### src/rtl/ifm_row_loader_pkg.sv
// Shared widths, FSM state encoding and address helper for the IFM row loader.
// Used by ifm_row_loader, its address generator and its bus interface.
package ifm_row_loader_pkg;
    localparam int W_SIZE         = 10;
    localparam int W_CHANNEL      = 10;
    localparam int IFM_BUF_CNT    = 4;
    localparam int W_IFM_BUF      = 2;
    localparam int W_ADDR         = 32;
    localparam int W_DATA         = 64;
    localparam int W_BUF_ADDR     = 12;
    localparam int MAX_OUTST      = 8;
    localparam int W_CNT          = W_SIZE + W_CHANNEL;
    localparam int BYTES_PER_WORD = W_DATA / 8;

    typedef enum logic [1:0] {
        ST_IDLE  = 2'd0,
        ST_ADDR  = 2'd1,
        ST_FETCH = 2'd2,
        ST_DONE  = 2'd3
    } state_e;

    // Word index to byte offset, wrapping in W_ADDR bits.
    function automatic logic [W_ADDR-1:0] word_to_byte(input logic [W_ADDR-1:0] w);
        return w * W_ADDR'(BYTES_PER_WORD);
    endfunction
endpackage

### src/rtl/ifm_row_loader_if.sv
// Request, memory read and row-bank write signals of the IFM row loader.
// master = loader side, slave = controller/memory/buffer side.
interface ifm_row_loader_if import ifm_row_loader_pkg::*; ();
    logic [W_SIZE-1:0]     q_width;
    logic [W_SIZE-1:0]     q_height;
    logic [W_CHANNEL-1:0]  q_channel;
    logic [W_ADDR-1:0]     q_base_addr;
    logic                  i_req_load;
    logic [W_SIZE-1:0]     i_req_row;
    logic                  o_req_done;
    logic                  o_busy;
    logic                  o_rd_req;
    logic [W_ADDR-1:0]     o_rd_addr;
    logic                  i_rd_ready;
    logic                  i_rd_vld;
    logic [W_DATA-1:0]     i_rd_data;
    logic                  o_buf_we;
    logic [W_IFM_BUF-1:0]  o_buf_bank;
    logic [W_BUF_ADDR-1:0] o_buf_addr;
    logic [W_DATA-1:0]     o_buf_wdata;

    modport master (
        input  q_width, q_height, q_channel, q_base_addr,
        input  i_req_load, i_req_row, i_rd_ready, i_rd_vld, i_rd_data,
        output o_req_done, o_busy, o_rd_req, o_rd_addr,
        output o_buf_we, o_buf_bank, o_buf_addr, o_buf_wdata
    );

    modport slave (
        output q_width, q_height, q_channel, q_base_addr,
        output i_req_load, i_req_row, i_rd_ready, i_rd_vld, i_rd_data,
        input  o_req_done, o_busy, o_rd_req, o_rd_addr,
        input  o_buf_we, o_buf_bank, o_buf_addr, o_buf_wdata
    );
endinterface

### src/rtl/ifm_row_loader_addr_gen.sv
// Row address generator: latches the requested row, computes row base address,
// word count and bank in ADDR, then steps the read address per accepted request.
module ifm_row_loader_addr_gen import ifm_row_loader_pkg::*; (
    input  logic                 clk,
    input  logic                 rst,
    input  logic                 accept,
    input  logic                 load,
    input  logic                 step,
    input  logic [W_SIZE-1:0]    row,
    input  logic [W_SIZE-1:0]    width,
    input  logic [W_CHANNEL-1:0] channel,
    input  logic [W_ADDR-1:0]    base_addr,
    output logic [W_CNT-1:0]     words_now,
    output logic [W_CNT-1:0]     words,
    output logic [W_IFM_BUF-1:0] bank,
    output logic [W_ADDR-1:0]    rd_addr
);
    logic [W_SIZE-1:0] row_q;
    logic [W_ADDR-1:0] row_off;

    assign words_now = W_CNT'(width) * W_CNT'(channel);
    assign row_off   = word_to_byte(W_ADDR'(row_q) * W_ADDR'(words_now));

    always_ff @(posedge clk) begin
        if (rst) begin
            row_q   <= '0;
            words   <= '0;
            bank    <= '0;
            rd_addr <= '0;
        end else begin
            if (accept)
                row_q <= row;
            if (load) begin
                words   <= words_now;
                bank    <= row_q[W_IFM_BUF-1:0];
                rd_addr <= base_addr + row_off;
            end else if (step) begin
                rd_addr <= rd_addr + W_ADDR'(BYTES_PER_WORD);
            end
        end
    end
endmodule

### src/rtl/ifm_row_loader.sv
// IFM row loader: fetches one tiled row from memory into row bank (row mod IFM_BUF_CNT).
// Optional IFM_ROW_LOADER_PERF_EN adds o_perf_stall_cnt (FETCH cycles with request not accepted).
module ifm_row_loader import ifm_row_loader_pkg::*; (
    input  logic                  clk,
    input  logic                  rst,
    ifm_row_loader_if.master      bus
`ifdef IFM_ROW_LOADER_PERF_EN
    ,
    output logic [31:0]           o_perf_stall_cnt
`endif
);
    state_e               state;
    logic [W_CNT-1:0]     issued;
    logic [W_CNT-1:0]     received;
    logic [W_CNT-1:0]     words;
    logic [W_CNT-1:0]     words_now;
    logic [W_IFM_BUF-1:0] bank;
    logic                 accept;
    logic                 issue;
    logic                 beat;

    assign accept = (state == ST_IDLE) && bus.i_req_load && (bus.i_req_row < bus.q_height);
    assign bus.o_rd_req = (state == ST_FETCH) && (issued < words)
                          && ((issued - received) < W_CNT'(MAX_OUTST));
    assign issue = bus.o_rd_req && bus.i_rd_ready;
    // Beats outside FETCH or beyond the row length are dropped.
    assign beat  = (state == ST_FETCH) && bus.i_rd_vld && (received < words);

    ifm_row_loader_addr_gen u_addr_gen (
        .clk       (clk),
        .rst       (rst),
        .accept    (accept),
        .load      (state == ST_ADDR),
        .step      (issue),
        .row       (bus.i_req_row),
        .width     (bus.q_width),
        .channel   (bus.q_channel),
        .base_addr (bus.q_base_addr),
        .words_now (words_now),
        .words     (words),
        .bank      (bank),
        .rd_addr   (bus.o_rd_addr)
    );

    always_ff @(posedge clk) begin
        if (rst) begin
            state           <= ST_IDLE;
            issued          <= '0;
            received        <= '0;
            bus.o_req_done  <= 1'b0;
            bus.o_busy      <= 1'b0;
            bus.o_buf_we    <= 1'b0;
            bus.o_buf_bank  <= '0;
            bus.o_buf_addr  <= '0;
            bus.o_buf_wdata <= '0;
        end else begin
            bus.o_req_done <= 1'b0;
            bus.o_buf_we   <= beat;
            if (beat) begin
                bus.o_buf_bank  <= bank;
                bus.o_buf_addr  <= received[W_BUF_ADDR-1:0];
                bus.o_buf_wdata <= bus.i_rd_data;
            end
            case (state)
                ST_IDLE: begin
                    if (accept) begin
                        state      <= ST_ADDR;
                        bus.o_busy <= 1'b1;
                    end
                end
                ST_ADDR: begin
                    issued   <= '0;
                    received <= '0;
                    if (words_now == '0) begin
                        state          <= ST_DONE;
                        bus.o_req_done <= 1'b1;
                    end else begin
                        state <= ST_FETCH;
                    end
                end
                ST_FETCH: begin
                    if (issue)
                        issued <= issued + W_CNT'(1);
                    if (beat)
                        received <= received + W_CNT'(1);
                    // The write in flight while all beats are counted is the last one.
                    if (bus.o_buf_we && (received == words)) begin
                        state          <= ST_DONE;
                        bus.o_req_done <= 1'b1;
                    end
                end
                ST_DONE: begin
                    state      <= ST_IDLE;
                    bus.o_busy <= 1'b0;
                end
                default: state <= ST_IDLE;
            endcase
        end
    end

`ifdef IFM_ROW_LOADER_PERF_EN
    always_ff @(posedge clk) begin
        if (rst)
            o_perf_stall_cnt <= '0;
        else if (bus.o_rd_req && !bus.i_rd_ready && (o_perf_stall_cnt != 32'hFFFF_FFFF))
            o_perf_stall_cnt <= o_perf_stall_cnt + 32'd1;
    end
`endif
endmodule

### src/flat_wrapper.sv
// flat-port wrapper written by rule: the top's interface ports become plain ports
module ifm_row_loader_flat import ifm_row_loader_pkg::*;
  (clk, rst, bus_q_width, bus_q_height, bus_q_channel, bus_q_base_addr, bus_i_req_load, bus_i_req_row, bus_i_rd_ready, bus_i_rd_vld, bus_i_rd_data, bus_o_req_done, bus_o_busy, bus_o_rd_req, bus_o_rd_addr, bus_o_buf_we, bus_o_buf_bank, bus_o_buf_addr, bus_o_buf_wdata);
  ifm_row_loader_if bus_i ();
  input  logic clk;
  input  logic rst;
  input wire logic [$bits(bus_i.q_width)-1:0] bus_q_width;
  input wire logic [$bits(bus_i.q_height)-1:0] bus_q_height;
  input wire logic [$bits(bus_i.q_channel)-1:0] bus_q_channel;
  input wire logic [$bits(bus_i.q_base_addr)-1:0] bus_q_base_addr;
  input wire logic [$bits(bus_i.i_req_load)-1:0] bus_i_req_load;
  input wire logic [$bits(bus_i.i_req_row)-1:0] bus_i_req_row;
  input wire logic [$bits(bus_i.i_rd_ready)-1:0] bus_i_rd_ready;
  input wire logic [$bits(bus_i.i_rd_vld)-1:0] bus_i_rd_vld;
  input wire logic [$bits(bus_i.i_rd_data)-1:0] bus_i_rd_data;
  output wire logic [$bits(bus_i.o_req_done)-1:0] bus_o_req_done;
  output wire logic [$bits(bus_i.o_busy)-1:0] bus_o_busy;
  output wire logic [$bits(bus_i.o_rd_req)-1:0] bus_o_rd_req;
  output wire logic [$bits(bus_i.o_rd_addr)-1:0] bus_o_rd_addr;
  output wire logic [$bits(bus_i.o_buf_we)-1:0] bus_o_buf_we;
  output wire logic [$bits(bus_i.o_buf_bank)-1:0] bus_o_buf_bank;
  output wire logic [$bits(bus_i.o_buf_addr)-1:0] bus_o_buf_addr;
  output wire logic [$bits(bus_i.o_buf_wdata)-1:0] bus_o_buf_wdata;
  assign bus_i.q_width = bus_q_width;
  assign bus_i.q_height = bus_q_height;
  assign bus_i.q_channel = bus_q_channel;
  assign bus_i.q_base_addr = bus_q_base_addr;
  assign bus_i.i_req_load = bus_i_req_load;
  assign bus_i.i_req_row = bus_i_req_row;
  assign bus_i.i_rd_ready = bus_i_rd_ready;
  assign bus_i.i_rd_vld = bus_i_rd_vld;
  assign bus_i.i_rd_data = bus_i_rd_data;
  assign bus_o_req_done = bus_i.o_req_done;
  assign bus_o_busy = bus_i.o_busy;
  assign bus_o_rd_req = bus_i.o_rd_req;
  assign bus_o_rd_addr = bus_i.o_rd_addr;
  assign bus_o_buf_we = bus_i.o_buf_we;
  assign bus_o_buf_bank = bus_i.o_buf_bank;
  assign bus_o_buf_addr = bus_i.o_buf_addr;
  assign bus_o_buf_wdata = bus_i.o_buf_wdata;
  ifm_row_loader u_core (.clk(clk), .rst(rst), .bus(bus_i));
endmodule
### config.mk
export PLATFORM = asap7
export DESIGN_NAME = ifm_row_loader_flat
export DESIGN_NICKNAME = d
export VERILOG_FILES = /design/src/rtl/ifm_row_loader_pkg.sv /design/src/rtl/ifm_row_loader_if.sv /design/src/rtl/ifm_row_loader_addr_gen.sv /design/src/rtl/ifm_row_loader.sv /design/src/flat_wrapper.sv
export SDC_FILE = /design/constraint.sdc
export NUM_CORES = 1
export LEC_CHECK = 0
export BUFFER_PORTS_ARGS = -buffer_cell BUFx2_ASAP7_75t_R
export CAP_MARGIN = 15
export CORE_MARGIN = 2
export CORE_UTILIZATION = 45
export CORNER = TC
export DETAILED_ROUTE_END_ITERATION = 7
export PLACE_DENSITY = 0.66
export SLEW_MARGIN = 20
export SYNTH_ARGS = -nofsm -noshare
export SYNTH_HDL_FRONTEND = slang
export SYNTH_SLANG_ARGS = --single-unit
### constraint.sdc
# times in ps, capacitances in fF
create_clock -name clk -period 3170 [get_ports clk]
set_input_delay 317 -clock clk [delete_from_list [all_inputs] [get_ports clk]]
set_output_delay 317 -clock clk [all_outputs]
set_load 10 [all_outputs]
# After elaboration in Yosys (flattened, before gate mapping)
# Index checks and enable logic that the tools add are counted.
# word_totals
register_bits,187
inputBits,141
output_inout_bits,114
word_cells,64
# op_classes
n_addsub,5
n_mul,2
n_lt_le_gt_ge,4
n_eq_ne,8
n_mux,15
n_reduce_logical,17
# ops
op,count
one-hot mux 20 bit (2 select lines),2
2-to-1 mux 32 bit,2
"adder 20 x 1 -> 20 bit, second input constant",2
less-than comparator 20 bit,2
2-to-1 mux 20 bit,2
adder 32 bit,1
"adder 32 x 4 -> 32 bit, second input constant",1
multiplier 10 x 20 -> 29 bit,1
== test 20 bit,1
logical NOT 20 bit,1
"less-than comparator 20 x 4 -> 1 bit, second input constant",1
multiplier 10 x 10 -> 20 bit,1
subtractor 20 bit,1
less-than comparator 10 bit,1
logical AND 1 bit,8
one-hot mux 2 bit (4 select lines),1
AND reduction 2 bit,4
"!= test 2 x 1 -> 1 bit, second input constant",3
nonzero test 2 bit,3
"== test 2 bit, second input constant",2
2-to-1 mux 1 bit,4
2-to-1 mux 2 bit,2
one-hot mux 1 bit (2 select lines),2
"== test 2 x 1 -> 1 bit, second input constant",1
other kinds (2),2

# Longest topological paths before layout
# Gate-level depths: netlist of the first run.
# depth
word_depth,6
mapped_depth,48
depth_no_buf,44

# Modules after synthesis
# Synthesis of the first run repeated with hierarchy kept, for this count alone.
# unflattened
hier_cells,2908
hier_area_um2,332.876
# by_module_without_submodules
mod,instances,cells_each,area_per_inst_um2,seq_area_each_um2
ifm_row_loader_addr_gen,1,1904,212.824,18.662
ifm_row_loader,1,1004,120.052,35.867

# Worst setup path after synthesis of the first run
# Ideal clock, no wire load.
# synth_timing
kind,input-to-reg
start,input bus_q_width[0]
end,register u_core.u_addr_gen.rd_addr[30]
setup_time_ps,20.6
t_arrival_ps,1832.8
t_required_ps,3149.4
slack_ps,1316.6
stages,43
n_path_buf,3
path_cell_list,BUFx2 -> BUFx2 -> AND2x2 -> FAx1 -> INVx1 -> FAx1 -> INVx1 -> FAx1 -> INVx1 -> FAx1 -> INVx1 -> FAx1 -> XNOR2x2 -> XOR2x2 -> BUFx2 -> OR2x2 -> FAx1 -> FAx1 -> (+7 left out) -> FAx1 -> FAx1 -> OR2x2 -> OA211x2 -> OA21x2 -> AOI21x1 -> AO222x2 -> AO22x1 -> AO32x1 -> AOI211x1 -> OA221x2 -> OR3x1 -> MAJx2 -> MAJx2 -> MAJx2 -> XNOR2x2 -> AO21x1 -> AO32x1
# synth_between
elab_chain_len,4
# synth_lines
element,line_no,text
from (decl),flat_wrapper.sv:7,input wire logic [$bits(bus_i.q_width)-1:0] bus_q_width;
multiplier 10 x 10 -> 20 bit,ifm_row_loader_addr_gen.sv:21,assign words_now = W_CNT'(width) * W_CNT'(channel);
multiplier 10 x 20 -> 29 bit,ifm_row_loader_addr_gen.sv:22,assign row_off = word_to_byte(W_ADDR'(row_q) * W_ADDR'(words_now));
adder 32 bit,ifm_row_loader_addr_gen.sv:36,rd_addr <= base_addr + row_off;
2-to-1 mux 32 bit,ifm_row_loader_addr_gen.sv:33,if (load) begin
to (signal assigned),ifm_row_loader_addr_gen.sv:36,
to (signal assigned),ifm_row_loader_addr_gen.sv:38,rd_addr <= rd_addr + W_ADDR'(BYTES_PER_WORD);
to (decl),ifm_row_loader_addr_gen.sv:16,output logic [W_ADDR-1:0] rd_addr
# No other way between the ends.
# A chain may end at the register's enable or synchronous reset.

# Worst setup path in the final report of the first run
# layout_timing
start,input bus_q_channel[3]
end,register u_core.u_addr_gen.rd_addr[30]
# layout_between
elab_chain_len,4
# layout_lines
element,line_no,text
from (decl),flat_wrapper.sv:9,input wire logic [$bits(bus_i.q_channel)-1:0] bus_q_channel;
multiplier 10 x 10 -> 20 bit,ifm_row_loader_addr_gen.sv:21,
multiplier 10 x 20 -> 29 bit,ifm_row_loader_addr_gen.sv:22,
adder 32 bit,ifm_row_loader_addr_gen.sv:36,
2-to-1 mux 32 bit,ifm_row_loader_addr_gen.sv:33,
# No other way between the ends.

==> out/metrics.yaml, run 1 <==
maxSlewHeadroom: 0.247
m4_usage: 0.0288
cts.hold.buffers_added: 0
worst_hold_path_type: "reg2reg"
rows: 96
holdPathStages: 1
final_common_cell: "INVx1"
yosys_register_bits: 187
path_clk_slew_ps: 14
fmax_mhz: 534
routedWlPerCell_um: 2.32
busiest_layer: "M2"
core_sq_um: 679
syn_area_sq_um: 310
cts.path.max_buffers: 2
layout_common_cells: "INVx1, BUFx2, FAx1"
grt_util_m3: 0.181
area_growth_pct: 8.03
clock_skew_ps: 8.17
status: "complete, no violations"
max_stage_delay_ps: 134
overflow: 0
r2r_cells: 30
synth.top_cell.area_share: 0.176
crit_top_cell: "FAx1"
critPathMaxFanout: 14
htreeDepth: 4
endpoint_kind: "flop"
reg2reg_slack_ps: 1854
start_util: 0.457
min-delay-start: "u_core.issued[19]"
tns_ps: 0
yosysWarnings: 1
port_buffers: 254
dieArea_sq_um: 915
fillCellCount: 3588
r2r_end: "u_core.u_addr_gen.rd_addr[30]"
fin_crit_sh: 0.591
grt_pass1_wl_mm: 11.1
synth_cell_types: 39
first_pass_iters: 4
drv_slew: 0
syn_avg_cell_area_sq_um: 0.116
die_y_um: 30.2
hold_viol_final: 0
crit_path_start_kind: "input pin"
insertion_delay_ps: 83
critPathRequiredTime_ps: 3234
tightest_slew_ps: 241
drv_cap: 0
stdcell_area_sq_um: 335
cts_made_buffers: 17
fp.dieW_um: 30.2
synth_nets: 3025
grt_use_total: 0.0926
r2r-start: "u_core.u_addr_gen.row_q[4]"
holdWs_ps: 64.5
nets: 3165
grt_util_m2: 0.223
drt_iter0_drc: 522
synthTopCellsByArea: "DFFHQNx1, FAx1, XNOR2x2"
viasPerCell: 7.25
clkSinkCount: 187
routed_wirelength_mm: 7.11
grt_max_degree: 92
diodes: 0
grt_pass1_vias: 20842
setup_viol: 0
postCtsSetupBuffers: 0
clock-root-buffer: "BUFx8"
num_vias: 22261
postSynthCellCount: 2678
crit_arrival_ps: 1936
io_pins: 255
gp_congestion: 0.576
layout_min_cycle_time_ps: 1872
ant_nets: 0
cts_resized: 0
rsz0062_at_grt: "false"
yosysTopAreaCell: "DFFHQNx1"
cts_tree: "done"
hpwl_mm: 5.74
dpl-instance-area_sq_um: 326
drive_above_1_share: 0.427
min_to: "u_core.issued[19]"
slowest_stage: "FAx1"
drc_errors: 0
yosysSeqAreaShare: 0.176
crit_type: "in2reg"
cells by family after synthesis:
family | count (synthesis) | synth area share
buffers and inverters | 671 | 0.108
adder cells (fa/ha/maj) | 288 | 0.170
XOR/XNOR | 247 | 0.128
AND/OR/NAND/NOR | 812 | 0.235
AO/OA/AOI/OAI | 473 | 0.182
flip-flops | 187 | 0.176
cell usage after synthesis:
| master | number |
|---|---|
| NOR2x1 | 174 |
| AO211x2 | 2 |
| OA21x2 | 54 |
| AO32x1 | 4 |
| OA221x2 | 2 |
| FAx1 | 206 |
| NOR3x1 | 10 |
| AOI22x1 | 14 |
| OR5x1 | 13 |
| AND2x2 | 172 |
| OR2x2 | 163 |
| INVx1 | 527 |
| OA222x2 | 2 |
| AOI211x1 | 10 |
| OR4x1 | 14 |
| AO22x1 | 16 |
| AO21x1 | 94 |
| AO221x1 | 17 |
| AND4x1 | 8 |
| OA211x2 | 161 |
| OAI22x1 | 9 |
| XOR2x2 | 67 |
| NAND3x1 | 3 |
| AND5x1 | 6 |
| XNOR2x2 | 179 |
| AOI21x1 | 18 |
| BUFx2 | 144 |
| AO222x2 | 2 |
| XNOR2x1 | 1 |
| DFFHQNx1 | 187 |
| AND3x1 | 51 |
| OR3x1 | 70 |
| NAND2x1 | 128 |
| OA31x2 | 11 |
| AOI221x1 | 5 |
| OAI21x1 | 39 |
| MAJx2 | 82 |
| OA22x2 | 10 |
| AO31x2 | 3 |
state kept, by name (all words and copies together) (netlist names):
register,cells
u_core.bus.o_buf_addr,12
u_core.bus.o_buf_bank,2
u_core.bus.o_buf_wdata,64
u_core.bus.o_buf_we,1
u_core.bus.o_busy,1
u_core.bus.o_req_done,1
u_core.issued,20
u_core.received,20
u_core.state,2
u_core.u_addr_gen.bank,2
u_core.u_addr_gen.rd_addr,32
u_core.u_addr_gen.row_q,10
u_core.u_addr_gen.words,20
worst max-delay path by stage:
stage | startpoint | end | slack [ps] | depth (start not counted)
after floorplan | bus_q_width[0] | u_core.u_addr_gen.rd_addr[30] | 1317 | 43
after global placement | bus_q_channel[3] | u_core.u_addr_gen.rd_addr[30] | 1232 | 42
after detailed placement | bus_q_channel[3] | u_core.u_addr_gen.rd_addr[30] | 1207 | 42
after CTS | bus_q_channel[3] | u_core.u_addr_gen.rd_addr[30] | 1298 | 42
after global routing | bus_q_channel[3] | u_core.u_addr_gen.rd_addr[30] | 1229 | 42
final | bus_q_channel[3] | u_core.u_addr_gen.rd_addr[30] | 1298 | 42
routing by layer:
layer / up-vias / share of wire / wire length, um
M1: 8334 / - / -
M2: 12553 / 0.40 / 2820
M3: 1239 / 0.48 / 3420
M4: 135 / 0.099 / 701
M5: 0 / 0.024 / 169
M6: 0 / 0 / 0
M7: - / 0 / 0
per-stage QoR:
stage          std cells   util  setup slack (ps)
2_1_floorplan       2678      -              1317
4_1_cts             3070  0.492              1298
5_1_grt             3072  0.493              1229
3_5_place_dp        3038  0.480              1207
3_3_place_gp        3038  0.480              1232
6_report            3072  0.493              1298
worst max-delay path, delay by kind of cell:
| kind | cells | cell delay (ps) |
|---|---|---|
| compound gates | 13 | 382 |
| fa+ha+maj | 14 | 770 |
| xor+xnor | 3 | 134 |
| buf+inv | 7 | 148 |
| simple gates | 5 | 174 |
cell type report:
| type | count | area [sq um] | share of cell area |
|---|---|---|---|
| clock buffers | 24 | 6.90 | 0.0206 |
| clock inverters | 8 | 1.40 | 0.00418 |
| inverters | 527 | 23.1 | 0.0690 |
| multi-input cells | 1820 | 222 | 0.663 |
| flip-flops and latches | 187 | 54.5 | 0.163 |
| well taps | 241 | 7.03 | 0.0210 |
| repair buffers | 265 | 20.0 | 0.0598 |
Power of run 1 is left out: the tool's default activity adds up to more than one toggle a clock period on the data nets, which glitch-free logic cannot reach.
==> run 2, diff against run 1 <==
--- a/config.mk
+++ b/config.mk
@@ -11,7 +11,7 @@
 export CORE_UTILIZATION = 45
 export CORNER = TC
 export DETAILED_ROUTE_END_ITERATION = 7
-export PLACE_DENSITY = 0.66
+export PLACE_DENSITY = 0.68
 export SLEW_MARGIN = 20
 export SYNTH_ARGS = -nofsm -noshare
 export SYNTH_HDL_FRONTEND = slang
==> constraint.sdc (replaced) <==
# times in ps, capacitances in fF
create_clock -name clk -period 1680 [get_ports clk]
set_input_delay 168 -clock clk [delete_from_list [all_inputs] [get_ports clk]]
set_output_delay 168 -clock clk [all_outputs]
set_load 10 [all_outputs]
==> run 2 against run 1 <==
  * Final cell count increased by 2.1%
  * Worst setup slack lost 1200 ps
  * Via count rose by 2.5%
  * Non-clock buffer count grew 64
  * Clock-buffer cell count is the same
  * Global-route usage rose by 0.058 points
  * Critical path type unchanged
==> out/metrics.yaml, run 2 (same netlist as run 1, synthesis figures left out) <==
status: "complete, no violations"
fillCellCount: 3452
final_common_cell: "INVx1"
r2r_cells: 33
gp_congestion: 0.573
first_pass_iters: 6
area_growth_pct: 10.3
diodes: 0
fin_cells: 3136
grt_pass1_vias: 21256
nets: 3229
crit_type: "in2reg"
routedWlPerCell_um: 2.29
die_y_um: 30.2
grt_max_degree: 92
endpoint_kind: "flop"
r2r-start: "u_core.u_addr_gen.row_q[1]"
min-delay-start: "u_core.issued[19]"
fin_crit_sh: 0.962
grt_use_total: 0.0932
worst_hold_path_type: "reg2reg"
top_register: "u_core.bus.o_buf_wdata"
reg_top3: "u_core.bus.o_buf_wdata x64, u_core.u_addr_gen.rd_addr x32"
cts_tree: "done"
core_sq_um: 679
num_vias: 22809
dieArea_sq_um: 915
htreeDepth: 4
io_pins: 255
crit_path_start_kind: "input pin"
clock_skew_ps: 10.6
drt_iter0_drc: 565
holdPathStages: 1
crit_top_cell: "FAx1"
clock-root-buffer: "BUFx8"
drv_slew: 0
cts.hold.buffers_added: 0
insertion_delay_ps: 84
fp.dieW_um: 30.2
slowest_stage: "FAx1"
min_to: "u_core.issued[19]"
crit_arrival_ps: 1691
cts_resized: 0
critPathRequiredTime_ps: 1755
setup_viol: 0
routed_wirelength_mm: 7.18
r2r_end: "u_core.u_addr_gen.rd_addr[31]"
hold_viol_final: 0
rsz0062_at_grt: "false"
grt_pass1_wl_mm: 11.3
drv_cap: 0
layout_min_cycle_time_ps: 1616
reg2reg_slack_ps: 423
cts.path.max_buffers: 2
fin_util: 0.503
overflow: 0
drc_errors: 0
largest_reg_flops: 64
fmax_mhz: 619
max_stage_delay_ps: 104
tightest_slew_ps: 243
path_clk_slew_ps: 18
port_buffers: 254
start_util: 0.457
maxSlewHeadroom: 0.240
dp_cells: 3089
viasPerCell: 7.27
clkSinkCount: 187
drive_above_1_share: 0.440
hpwl_mm: 5.83
rows: 96
cts_made_buffers: 17
postCtsSetupBuffers: 0
ant_nets: 0
layout_common_cells: "INVx1, BUFx2, FAx1"
critPathMaxFanout: 12
-- run 2: changes by cell type in the layout (fill, tap and decap cells not counted), sizes merged --
cell,delta
BUF,+64
-- run 2: worst max-delay path by stage --
stage,startpoint,endpoint,cells after the start
after global routing,bus_q_channel[3],u_core.u_addr_gen.rd_addr[31],42
after CTS,bus_q_channel[3],u_core.u_addr_gen.rd_addr[30],45
after floorplan,bus_q_width[0],u_core.u_addr_gen.rd_addr[30],43
final,bus_q_channel[3],u_core.u_addr_gen.rd_addr[31],42
after global placement,bus_q_channel[3],u_core.u_addr_gen.rd_addr[30],45
after detailed placement,bus_q_channel[3],u_core.u_addr_gen.rd_addr[30],45
-- run 2: critical path, delay by kind of cell --
| family | cells | cell delay [ps] |
|---|---|---|
| buffers and inverters | 7 | 155 |
| adder cells (fa/ha/maj) | 15 | 772 |
| AO/OA/AOI/OAI | 11 | 271 |
| XOR/XNOR | 3 | 123 |
| AND/OR/NAND/NOR | 6 | 193 |
-- run 2: layer usage --
| layer | wire (um) | vias to the layer above | global-route usage |
|---|---|---|---|
| M1 | - | 8468 | - |
| M2 | 2770 | 12872 | 0.221 |
| M3 | 3470 | 1332 | 0.183 |
| M4 | 754 | 135 | 0.0296 |
| M5 | 184 | 2 | 0.0197 |
| M6 | 0 | 0 | 0 |
| M7 | 0 | - | 0 |
-- run 2: layout make-up --
| class | instances | area [sq um] | area share |
|---|---|---|---|
| clock buffers | 24 | 7.73 | 0.0226 |
| clock inverters | 8 | 1.50 | 0.00440 |
| inverters | 527 | 23.1 | 0.0676 |
| multi-input cells | 1820 | 222 | 0.649 |
| flip-flops and latches | 187 | 54.5 | 0.160 |
| well taps | 241 | 7.03 | 0.0206 |
| repair buffers | 329 | 26.0 | 0.0760 |
-- run 2: through the flow --
stage	setup TNS (ps)	setup WS, ps	area [sq um]	hold WS (ps)
CTS	0	37.9	340	63.3
floorplan	0	2.47	310	55.5
global route	0	0.0631	342	65.1
detailed placement	-124	-51.6	331	62.3
global placement	-50.9	-31.4	331	63.4
finish	0	64.2	342	63.9
Power of run 2 is left out for the same reason.
==> run 3, diff against run 2 <==
--- a/config.mk
+++ b/config.mk
@@ -11,7 +11,7 @@
 export CORE_UTILIZATION = 45
 export CORNER = TC
 export DETAILED_ROUTE_END_ITERATION = 7
-export PLACE_DENSITY = 0.68
+export PLACE_DENSITY_LB_ADDON = 0.1
 export SLEW_MARGIN = 20
 export SYNTH_ARGS = -nofsm -noshare
 export SYNTH_HDL_FRONTEND = slang
==> run 3 against run 2 <==
  * Worst setup slack worse by 5.9 ps
  * First-iteration DRC count up 11%
  * Final cell count up 0.13%
  * Fmax down 0.36%
  * Flip-flop and latch count unchanged
  * Clock skew up 6.2 ps
  * Core utilization up 0.082 points
  * Critical path depth down 1
  * Register-to-register slack worse by 6 ps
  * Worst hold slack worse by 1.2 ps
  * Largest cell class unchanged
==> out/metrics.yaml, run 3 (same netlist as run 1, synthesis figures left out) <==
largest_reg_flops: 64
cts_made_buffers: 17
tightest_slew_ps: 232
nets: 3233
hpwl_mm: 5.98
maxSlewHeadroom: 0.275
wl_m2_mm: 2.93
drive_above_1_share: 0.441
layout_min_cycle_time_ps: 1622
viasPerCell: 7.15
route.m4.wl_um: 628
routedWlPerCell_um: 2.35
fin_crit_sh: 0.965
slowest_stage: "FAx1"
drc_errors: 0
seq_area_sq_um: 54.5
critPathRequiredTime_ps: 1754
die_y_um: 30.2
rows: 96
drt_iter0_drc: 628
num_vias: 22457
reg_top3: "u_core.bus.o_buf_wdata x64, u_core.u_addr_gen.rd_addr x32"
multi_input_area_sq_um: 222
gp_congestion: 0.574
clock-root-buffer: "BUFx8"
grt_pass1_vias: 21332
first_pass_iters: 4
dieArea_sq_um: 915
grt_use_total: 0.0954
area_growth_pct: 10.4
layout_common_cells: "INVx1, BUFx2, FAx1"
start_util: 0.457
crit_type: "in2reg"
hold_viol_final: 0
fmax_mhz: 617
clock_skew_ps: 16.8
path_clk_slew_ps: 16
crit_top_cell: "FAx1"
top_register: "u_core.bus.o_buf_wdata"
insertion_delay_ps: 92
core_sq_um: 679
grt_max_degree: 80
ant_nets: 0
grt_pass1_wl_mm: 11.4
diodes: 0
final_common_cell: "INVx1"
max_stage_delay_ps: 160
rsz0062_at_grt: "false"
endpoint_kind: "flop"
crit_path_start_kind: "input pin"
status: "complete, no violations"
critPathMaxFanout: 7
io_pins: 255
overflow: 0
wl_m3_mm: 3.55
cts_tree: "done"
drv_slew: 0
setup_viol: 0
port_buffers: 254
cts_resized: 0
htreeDepth: 4
fp.dieW_um: 30.2
tns_ps: 0
clkSinkCount: 187
routed_wirelength_mm: 7.37
fillCellCount: 3749
worst_hold_path_type: "reg2reg"
crit_arrival_ps: 1695
cts.path.max_buffers: 2
drv_cap: 0
==> run 3: cell types whose count changed in the layout (fill, tap and decap cells not counted), sizes merged <==
cell     delta
CKINVDC     +9
INV         -2
BUF         -3
==> run 3: worst max-delay path: cells and delay by family <==
kind	cells	cell delay [ps]
AO/OA/AOI/OAI	10	273
XOR/XNOR	7	270
adder cells (fa/ha/maj)	13	675
AND/OR/NAND/NOR	6	171
buffers and inverters	5	130
==> run 3: through the flow <==
stage / instances / setup WS [ps] / utilization / hold slack (ps) / instance area (sq um)
after global placement: 3097 / -66.6 / 0.488 / 63.0 / 331
after global routing: 3140 / 0.105 / 0.504 / 66.3 / 342
final: 3140 / 58.3 / 0.504 / 62.7 / 342
after detailed placement: 3097 / -84.5 / 0.488 / 63.0 / 331
after CTS: 3129 / 6.99 / 0.502 / 63.6 / 341
after floorplan: 2678 / 2.47 / - / 55.5 / 310
==> run 3: area by class of cell <==
cell class                 instances  area share
sequential                       187       0.159
timing repair buffer             333      0.0758
inverter                         527      0.0675
multi-input combinational       1820       0.648
tap                              241      0.0205
clock buffer                      17      0.0155
clock inverter                    15      0.0131
==> run 3: path summary, 6_finish.rpt <==
check | cells past startpoint | endpoint | slack (ps) | from
setup / recovery | 41 | u_core.u_addr_gen.rd_addr[30] | 58 | bus_q_width[3]
hold / removal | 1 | u_core.issued[19] | 63 | u_core.issued[19]
setup reg to reg | 31 | u_core.u_addr_gen.rd_addr[30] | 417 | u_core.u_addr_gen.row_q[2]
hold reg to reg | 1 | u_core.issued[19] | 63 | u_core.issued[19]
==> run 3: repair_timing <==
item                                    CTS  global route
hold endpoints to repair                  0             0
pin swaps                                 1             4
gates cloned                              0             0
setup buffers                             0             9
hold buffers                              0             0
endpoints found under the setup margin    1             4
==> run 3: metal layers <==
metal | share of wire | vias up | GRT usage
M2 | 0.40 | 12680 | 0.223
M5 | 0.036 | 0 | 0.0248
M3 | 0.48 | 1102 | 0.188
M1 | - | 8472 | -
M4 | 0.085 | 203 | 0.0288
M7 | 0 | - | 0
M6 | 0 | 0 | 0
Power of run 3 is left out for the same reason.
